==> src/rtl/seq_det_pkg.sv <==
// Shared constants and helpers for the programmable sequence detector.
package seq_det_pkg;

    // Default pattern capacity and the width needed to hold a length 0..MAX_LEN
    localparam int MAX_LEN_DEF = 16;
    localparam int LEN_W       = $clog2(MAX_LEN_DEF + 1);

    // Power-up configuration reproduces the legacy fixed 1011 detector
    localparam logic [3:0] RST_PATTERN = 4'b1011;
    localparam int         RST_LEN     = 4;

    // Widest mask the helper can build; callers slice down to their MAX_LEN
    localparam int unsigned MASK_MAX = 64;

    // Mask with the low 'len' bits set
    function automatic logic [MASK_MAX-1:0] len_mask(input int unsigned len);
        logic [MASK_MAX-1:0] mask;
        mask = '0;
        for (int unsigned i = 0; i < MASK_MAX; i++) begin
            mask[i] = (i < len);
        end
        return mask;
    endfunction

endpackage

==> src/rtl/seq_detector_prog_sat_counter.sv <==
// Saturating up-counter with synchronous clear; clear and increment together yield 1.
module sat_counter #(
    parameter int CNT_W = 16
) (
    input  logic             clk,
    input  logic             rstn,
    input  logic             inc,
    input  logic             clr,
    output logic [CNT_W-1:0] q
);

    logic [CNT_W-1:0] cnt_q;

    // Count events, stick at all-ones, clear takes priority over the held value
    always_ff @(posedge clk) begin
        if (!rstn) begin
            cnt_q <= '0;
        end else if (clr) begin
            cnt_q <= inc ? CNT_W'(1) : '0;
        end else if (inc && (cnt_q != '1)) begin
            cnt_q <= cnt_q + CNT_W'(1);
        end
    end

    assign q = cnt_q;

endmodule

==> src/rtl/seq_detector_prog.sv <==
// Runtime-programmable serial bit-sequence detector with saturating match counter.
module seq_detector_prog
    import seq_det_pkg::*;
#(
    parameter int MAX_LEN = MAX_LEN_DEF,
    parameter int CNT_W   = 16
) (
    input  logic                           clk,
    input  logic                           rstn,
    input  logic                           cfg_we,
    input  logic [MAX_LEN-1:0]             cfg_pattern,
    input  logic [$clog2(MAX_LEN+1)-1:0]   cfg_len,
    input  logic                           cfg_overlap,
    input  logic                           in_valid,
    input  logic                           in_bit,
    input  logic                           count_clr,
    output logic                           match,
    output logic [CNT_W-1:0]               match_count,
    output logic                           armed
);

    localparam int LW = $clog2(MAX_LEN + 1);

    logic [MAX_LEN-1:0]  pattern_q;
    logic [LW-1:0]       len_q;
    logic                overlap_q;
    logic [MAX_LEN-1:0]  hist_q;
    logic [LW-1:0]       fill_q;
    logic                match_q;

    logic                accept;
    logic [MAX_LEN-1:0]  hist_next;
    logic [LW:0]         fill_inc;
    logic [MASK_MAX-1:0] mask_full;
    logic [MAX_LEN-1:0]  mask;
    logic                pat_eq;
    logic                len_nz;
    logic                fill_sat;
    logic                hit;
    logic [LW-1:0]       cfg_len_clamped;

    // Hit detection: the incoming bit completes the pattern over the last len bits
    always_comb begin
        accept          = in_valid && !cfg_we;
        hist_next       = {hist_q[MAX_LEN-2:0], in_bit};
        fill_inc        = {1'b0, fill_q} + (LW+1)'(1);
        mask_full       = len_mask(32'(len_q));
        mask            = mask_full[MAX_LEN-1:0];
        pat_eq          = ((hist_next ^ pattern_q) & mask) == '0;
        len_nz          = (len_q != '0);
        fill_sat        = (fill_q == LW'(MAX_LEN));
        hit             = accept && len_nz && (fill_inc >= {1'b0, len_q}) && pat_eq;
        cfg_len_clamped = (cfg_len > LW'(MAX_LEN)) ? LW'(MAX_LEN) : cfg_len;
    end

    // Config load flushes history; accepted bits shift in and advance the fill level
    always_ff @(posedge clk) begin
        if (!rstn) begin
            pattern_q <= MAX_LEN'(RST_PATTERN);
            len_q     <= LW'(RST_LEN);
            overlap_q <= 1'b1;
            hist_q    <= '0;
            fill_q    <= '0;
            match_q   <= 1'b0;
        end else if (cfg_we) begin
            pattern_q <= cfg_pattern;
            len_q     <= cfg_len_clamped;
            overlap_q <= cfg_overlap;
            hist_q    <= '0;
            fill_q    <= '0;
            match_q   <= 1'b0;
        end else begin
            match_q <= hit;
            if (accept) begin
                hist_q <= hist_next;
                // Non-overlapping mode demands len fresh bits before the next hit
                if (hit && !overlap_q) begin
                    fill_q <= '0;
                end else if (!fill_sat) begin
                    fill_q <= fill_q + LW'(1);
                end
            end
        end
    end

    sat_counter #(
        .CNT_W (CNT_W)
    ) u_match_cnt (
        .clk  (clk),
        .rstn (rstn),
        .inc  (hit),
        .clr  (count_clr),
        .q    (match_count)
    );

    assign match = match_q;
    assign armed = len_nz && (fill_q >= len_q);

endmodule

==> config.mk <==
export PLATFORM = asap7
export DESIGN_NAME = seq_detector_prog
export DESIGN_NICKNAME = d
export VERILOG_FILES = /design/src/rtl/seq_det_pkg.sv /design/src/rtl/seq_detector_prog_sat_counter.sv /design/src/rtl/seq_detector_prog.sv
export SDC_FILE = /design/constraint.sdc
export NUM_CORES = 1
export LEC_CHECK = 0
export ABC_CLOCK_PERIOD_IN_PS = 600
export BUFFER_PORTS_ARGS = -buffer_cell BUFx2_ASAP7_75t_R
export CORE_MARGIN = 2
export CORE_UTILIZATION = 58
export CORNER = TC
export CTS_BUF_LIST = BUFx16f_ASAP7_75t_R
export DETAILED_ROUTE_END_ITERATION = 12
export GPL_TIMING_DRIVEN = 0
export PLACE_DENSITY = 0.81
export SLEW_MARGIN = 20
export SYNTH_ARGS = -nofsm -noshare
export SYNTH_HDL_FRONTEND = slang
export SYNTH_HIERARCHICAL = 1
export SYNTH_MINIMUM_KEEP_SIZE = 0
export SYNTH_SLANG_ARGS = --single-unit
==> constraint.sdc <==
# times in ps, capacitances in fF
create_clock -name clk -period 600 [get_ports clk]
set_input_delay 90 -clock clk [delete_from_list [all_inputs] [get_ports clk]]
set_output_delay 90 -clock clk [all_outputs]
set_load 1 [all_outputs]
==> impl_metrics.tcl, run 1 <==
set metrics [dict create \
    min-delay-start "u_match_cnt/q[15]" \
    final.setup_skew_ps 3.831 \
    crit_buf_inv 4 \
    drive_gt1_frac 0.4365 \
    cpMaxStageDelayCell "OR5x1" \
    core_area_um2 77.45 \
    cp-start-kind "flop" \
    layout-area-overhead-vs-synth_pct 17.81 \
    drt_wl_total_um 912 \
    multi_input_area_um2 26.36 \
    cpLargestDelayFamily "simple AND/OR/NAND/NOR gates" \
    start_util 0.6098 \
    nFillCells 404 \
    diodes 0 \
    end_kind "flop" \
    clk_pin_slew_ps 10 \
    critical_path_class "flop to flop" \
    critPathLaunch "fill_q[0]" \
    firstDrtPassIters 4 \
    pre_cts_ws_ps 87.43 \
    grt_pass1_wl_um 1498 \
    fin_crit_sh 0.8552 \
    clock-sinks 59 \
    root_buffer "BUFx16f" \
    clock.fmax_mhz 1949 \
    yosys.area.top_type "DFFHQNx1" \
    rsz0062_at_grt "false" \
    post_drt_wl_per_cell_um 1.896 \
    cpPeakStageDelay_ps 60 \
    peakVddDrop_v 0.002163 \
    critPathMaxFanout 10 \
    ant_nets 0 \
    crit_arrival_ps 543 \
    synth_area_um2 47.23 \
    finalWorstSetupSlack_ps 86.90 \
    yosys_warnings 33 \
    status "finished, final reports clean" \
    rows 32 \
    cp_cell_sequence "BUFx6f > OR3x2 > NOR2x1 > FAx1 > INVx1 > OA211x2 > OAI21x1 > AOI22x1 > AND4x2 > BUFx2 > INVx1 > OR5x1 > OR3x1 > AOI21x1" \
    synth_area_per_cell_um2 0.1327 \
    cts_setup_buffers 0 \
    hold_violations 0 \
    grt_max_degree 11 \
    via_per_inst 6.950 \
    synth_flop_cell "DFFHQNx1" \
    finalSetupTns_ps 0 \
    slew-limit-headroom 0.7453 \
    die_w_um 13.02 \
    r2r-start "fill_q[0]" \
    crit_path_frequent_cell "INVx1" \
    dieArea_um2 169.6 \
    clk_path_buf_depth 2 \
    synth-seq-area-share 0.3643 \
    holdBufCountCts 0 \
    route.detailed.drc 0 \
    tightest_slew_ps 81.51 \
    synth_top_cell_area_share 0.3643 \
    grt_overflow 0 \
    drv_slew 0 \
    synth.area.top_cells "DFFHQNx1 36%, OA211x2 9.6%, NAND2x1 8.0%" \
    setup_viol 0 \
    die_h_um 13.02 \
    leakage_nw 50.84 \
    syn_inst 356 \
    final_util 0.7184 \
    powerDensity_nw_per_um2 5751 \
    cp.required_ps 630 \
    clock_latency_ps 47 \
    synthArstFlopShare 0 \
    fin_nets 441 \
    seqCellArea_um2 17.20 \
    cts_buffers 9 \
    grt_pass1_vias 3243 \
    dp_hpwl_um 711.6 \
    port_buffers 45 \
    dr.first_iter.drc_count 158 \
    maxCapViolCount 0 \
    ys_types 37 \
    htreeDepth 3 \
    routabilityCongestion 0.5700 \
    pin_count 46 \
    grt_usage 0.06830 \
    cts_resized 0 \
    min_path_type "flop to flop" \
    dp_cells 465 \
    period_needed_ps 513.1 \
    cts_tree "built" \
    mappedNetlistNets 385 \
    vias 3343 \
    layoutNonFillerInstCount 481 \
    ys_ff_latch 59 \
]
==> cells in the final DEF, fill, tap and decap left out, types with 2 or more instances in the layout <==
cell | netlist | routed
INVx1 | 42 | 44
AO21x1 | 17 | 17
OR4x1 | 6 | 6
AND3x1 | 9 | 9
OAI21x1 | 8 | 8
AO31x2 | 4 | 4
OA21x2 | 17 | 17
AND3x2 | 4 | 4
NOR2x1 | 7 | 7
NAND2x1 | 43 | 43
NOR3x1 | 6 | 6
DFFHQNx1 | 59 | 59
AND5x1 | 2 | 2
AO32x1 | 3 | 3
INVx2 | 0 | 5
BUFx6f | 6 | 6
AND2x2 | 9 | 9
BUFx2 | 13 | 58
OR5x1 | 2 | 2
AOI21x1 | 8 | 8
BUFx16f | 0 | 9
AO22x1 | 4 | 4
OR3x1 | 13 | 13
OA211x2 | 39 | 39
XNOR2x2 | 18 | 18
OR2x2 | 4 | 4
==> Yosys cell counts (3+ instances only) <==
| library cell | number |
|---|---|
| OR2x2 | 4 |
| AO31x2 | 4 |
| XNOR2x2 | 18 |
| NAND2x1 | 43 |
| BUFx6f | 6 |
| OR3x1 | 13 |
| OAI21x1 | 8 |
| OA21x2 | 17 |
| OR4x1 | 6 |
| NOR2x1 | 7 |
| AO21x1 | 17 |
| INVx1 | 42 |
| AND2x2 | 9 |
| AO22x1 | 4 |
| NOR3x1 | 6 |
| AOI21x1 | 8 |
| BUFx2 | 13 |
| AO32x1 | 3 |
| AND3x2 | 4 |
| DFFHQNx1 | 59 |
| OA211x2 | 39 |
| AND3x1 | 9 |
==> sequential cells by signal, indices dropped and copies added (netlist names) <==
| register | cells |
|---|---|
| fill_q | 5 |
| hist_q | 15 |
| len_q | 5 |
| match | 1 |
| overlap_q | 1 |
| pattern_q | 16 |
| u_match_cnt/q | 16 |
==> layout make-up <==
type | instances | share of cell area
buffer | 19 | 0.03276
clock buffer | 9 | 0.05189
clock inverter | 7 | 0.006813
inverter | 42 | 0.03302
multi-input combinational | 236 | 0.4738
sequential | 59 | 0.3092
tap | 64 | 0.03354
timing repair buffer | 45 | 0.05896
==> power breakdown <==
part	switching, mW	internal [mW]	leakage (nW)
logic	0.0156	0.0193	32.8
clock network	0.0541	0.105	4.91
registers	0.00383	0.122	13.1
==> logic make-up (layout without fill, tap and decap cells) <==
| family | Yosys count | count (layout) | share of synthesized area |
|---|---|---|---|
| and+or+nand+nor | 111 | 111 | 0.2288 |
| AOI/OAI and AO/OA | 104 | 104 | 0.2569 |
| buffers and inverters | 61 | 122 | 0.07749 |
| DFF | 59 | 59 | 0.3643 |
| xor gates and xnor gates | 20 | 20 | 0.06823 |
| adders and majority gates | 1 | 1 | 0.004322 |
==> routing by layer <==
metal | global-route usage | up-vias | part of all wire | wire (µm)
M1 | - | 1344 | - | -
M2 | 0.1549 | 1775 | 0.41 | 370
M3 | 0.1291 | 178 | 0.45 | 410
M4 | 0.02499 | 46 | 0.091 | 83
M5 | 0.02438 | 0 | 0.052 | 47
M6 | 0 | 0 | 0 | 0
M7 | 0 | - | 0 | 0
==> path summary, 6_finish.rpt <==
| check | end | depth (start not counted) | slack (ps) |
|---|---|---|---|
| setup / recovery | u_match_cnt/q[10] | 14 | 87 |
| hold / removal | u_match_cnt/q[15] | 1 | 59 |
| setup reg to reg | u_match_cnt/q[10] | 14 | 87 |
| hold reg to reg | u_match_cnt/q[15] | 1 | 59 |
==> metrics by stage <==
stage                     instance area (µm²)  power, mW  hold slack (ps)
final                                   55.64     0.3200            59.01
after global routing                    55.64     0.3272            62.20
after detailed placement                52.37     0.1634            57.66
after global placement                  52.37     0.1630            56.64
after CTS                               55.64     0.3206            58.02
after floorplan                         47.22     0.1559            54.72
Power figures use the tool's default switching activity.
==> run 2: changes to the inputs <==
--- a/config.mk
+++ b/config.mk
@@ -7,13 +7,15 @@
 export LEC_CHECK = 0
 export ABC_CLOCK_PERIOD_IN_PS = 600
 export BUFFER_PORTS_ARGS = -buffer_cell BUFx2_ASAP7_75t_R
+export CELL_PAD_IN_SITES_DETAIL_PLACEMENT = 0
+export CELL_PAD_IN_SITES_GLOBAL_PLACEMENT = 2
 export CORE_MARGIN = 2
-export CORE_UTILIZATION = 58
+export CORE_UTILIZATION = 30
 export CORNER = TC
 export CTS_BUF_LIST = BUFx16f_ASAP7_75t_R
 export DETAILED_ROUTE_END_ITERATION = 12
 export GPL_TIMING_DRIVEN = 0
-export PLACE_DENSITY = 0.81
+export PLACE_DENSITY_LB_ADDON = 0.1
 export SLEW_MARGIN = 20
 export SYNTH_ARGS = -nofsm -noshare
 export SYNTH_HDL_FRONTEND = slang
==> run 2 against run 1 <==
- non-clock buffer count unchanged
- combinational power up 1%
- first-iteration DRC count down 51%
- worst setup slack worse by 0.55 ps
- count of clock-buffer cells in the layout unchanged
- cell count up 5.4%
- hold slack worse by 1.8 ps
- clock power about the same
- largest cell class unchanged
- largest power group unchanged
==> impl_metrics.tcl, run 2 (synthesized netlist as in run 1, its figures left out) <==
set metrics [dict create \
    grt_pass1_wl_um 1639 \
    critical_path_class "flop to flop" \
    peakVddDrop_v 0.001331 \
    dpl-instance-area_um2 53.13 \
    core_area_um2 151.6 \
    crit_buf_inv 4 \
    setup_viol 0 \
    cp.required_ps 631 \
    stdcell_area_um2 56.40 \
    finalSetupTns_ps 0 \
    final_cell_mix "59 x DFFHQNx1, 58 x BUFx2, 44 x INVx1, 43 x NAND2x1, 39 x OA211x2" \
    clock.fmax_mhz 1947 \
    dr.first_iter.drc_count 77 \
    end_kind "flop" \
    port_buffers 45 \
    pin_count 46 \
    post_drt_wl_per_cell_um 2.134 \
    start_util 0.3116 \
    power_mw 0.3216 \
    dp_hpwl_um 835.2 \
    cpLargestDelayFamily "simple AND/OR/NAND/NOR gates" \
    rsz0062_at_grt "false" \
    layout-area-overhead-vs-synth_pct 19.42 \
    fin_crit_sh 0.8561 \
    crit_path_frequent_cell "INVx1" \
    wl_m4_um 65 \
    root_buffer "BUFx16f" \
    wl_m2_um 521 \
    cpPeakStageDelay_ps 62 \
    slew-limit-headroom 0.7327 \
    cts_setup_buffers 0 \
    clk_path_buf_depth 2 \
    firstDrtPassIters 3 \
    cts_tree "built" \
    drv_slew 0 \
    status "finished, final reports clean" \
    period_needed_ps 513.7 \
    cts_resized 0 \
    hold_violations 0 \
    wl_m3_um 451 \
    maxCapViolCount 0 \
    route.detailed.drc 0 \
    clock-sinks 59 \
    die_h_um 16.55 \
    critPathMaxFanout 10 \
    htreeDepth 3 \
    cpMaxStageDelayCell "OR5x1" \
    fin_nets 441 \
    routabilityCongestion 0.5314 \
    clk_pin_slew_ps 10 \
    ant_nets 0 \
    min_path_type "flop to flop" \
    finalWorstSetupSlack_ps 86.35 \
    cts_buffers 9 \
    holdBufCountCts 0 \
    r2r_slack_ps 86 \
    nFillCells 774 \
    cp_cell_sequence "BUFx6f > OR3x2 > NOR2x1 > FAx1 > INVx1 > OA211x2 > OAI21x1 > AOI22x1 > AND4x2 > BUFx2 > INVx1 > OR5x1 > OR3x1 > AOI21x1" \
    final.setup_skew_ps 3.939 \
    via_per_inst 6.594 \
    grt_usage 0.04779 \
    die_w_um 16.55 \
    top_layer "M5" \
    dieArea_um2 273.8 \
    tightest_slew_ps 85.55 \
    grt_pass1_vias 3037 \
    drt_wl_total_um 1082 \
    drive_gt1_frac 0.4365 \
    grt_overflow 0 \
    rows 45 \
    crit_arrival_ps 544 \
    leakage_nw 50.84 \
    clock_latency_ps 48 \
    diodes 0 \
    final_common_cell "DFFHQNx1" \
    vias 3343 \
    pre_cts_ws_ps 86.51 \
    cp-start-kind "flop" \
    powerDensity_nw_per_um2 5703 \
    grt_max_degree 11 \
]
run 2: cell counts in the layout (fill, tap and decap cells not counted):
No cell type changed its count.
run 2: final timing paths:
check	start	to	cells after the start
max reg2reg	fill_q[0]	u_match_cnt/q[10]	14
min	u_match_cnt/q[15]	u_match_cnt/q[15]	1
max	fill_q[0]	u_match_cnt/q[10]	14
min reg2reg	u_match_cnt/q[15]	u_match_cnt/q[15]	1
run 2: power breakdown:
group	switching (mW)	internal, mW	leakage (nW)
registers	0.00392	0.122	13.1
clock network	0.0552	0.105	4.91
logic	0.0160	0.0193	32.8
total	0.0752	0.246	50.8
run 2: final cells by class:
cell class / instances / area (µm²) / share of cell area
sequential: 59 / 17.20 / 0.3051
multi-input combinational: 236 / 26.36 / 0.4674
inverter: 42 / 1.837 / 0.03257
clock inverter: 7 / 0.3791 / 0.006722
clock buffer: 9 / 2.887 / 0.05119
timing repair buffer: 45 / 3.281 / 0.05817
tap: 90 / 2.624 / 0.04654
buffer: 19 / 1.823 / 0.03232
run 2: metrics by stage:
| stage | hold slack [ps] | cells | utilization |
|---|---|---|---|
| 6_report | 57.17 | 507 | 0.3721 |
| 5_1_grt | 58.98 | 507 | 0.3721 |
| 4_1_cts | 57.31 | 507 | 0.3721 |
| 3_5_place_dp | 57.03 | 491 | 0.3506 |
| 3_3_place_gp | 56.73 | 491 | 0.3506 |
| 2_1_floorplan | 54.72 | 356 | - |
run 2: per-layer routing:
metal  GRT usage  up-vias
M7             0        -
M6             0        0
M5       0.02127        0
M4       0.01923       38
M3       0.07768      117
M2        0.1174     1845
M1             -     1343
run 2: worst reg2reg max path: stages, from the launching register on:
cell and delay, ps:
DFFHQNx1 51, BUFx6f 26, OR3x2 46, NOR2x1 24, FAx1 44, INVx1 13
OA211x2 32, OAI21x1 14, AOI22x1 23, AND4x2 42, BUFx2 35, INVx1 38
OR5x1 64, OR3x1 35, AOI21x1 14
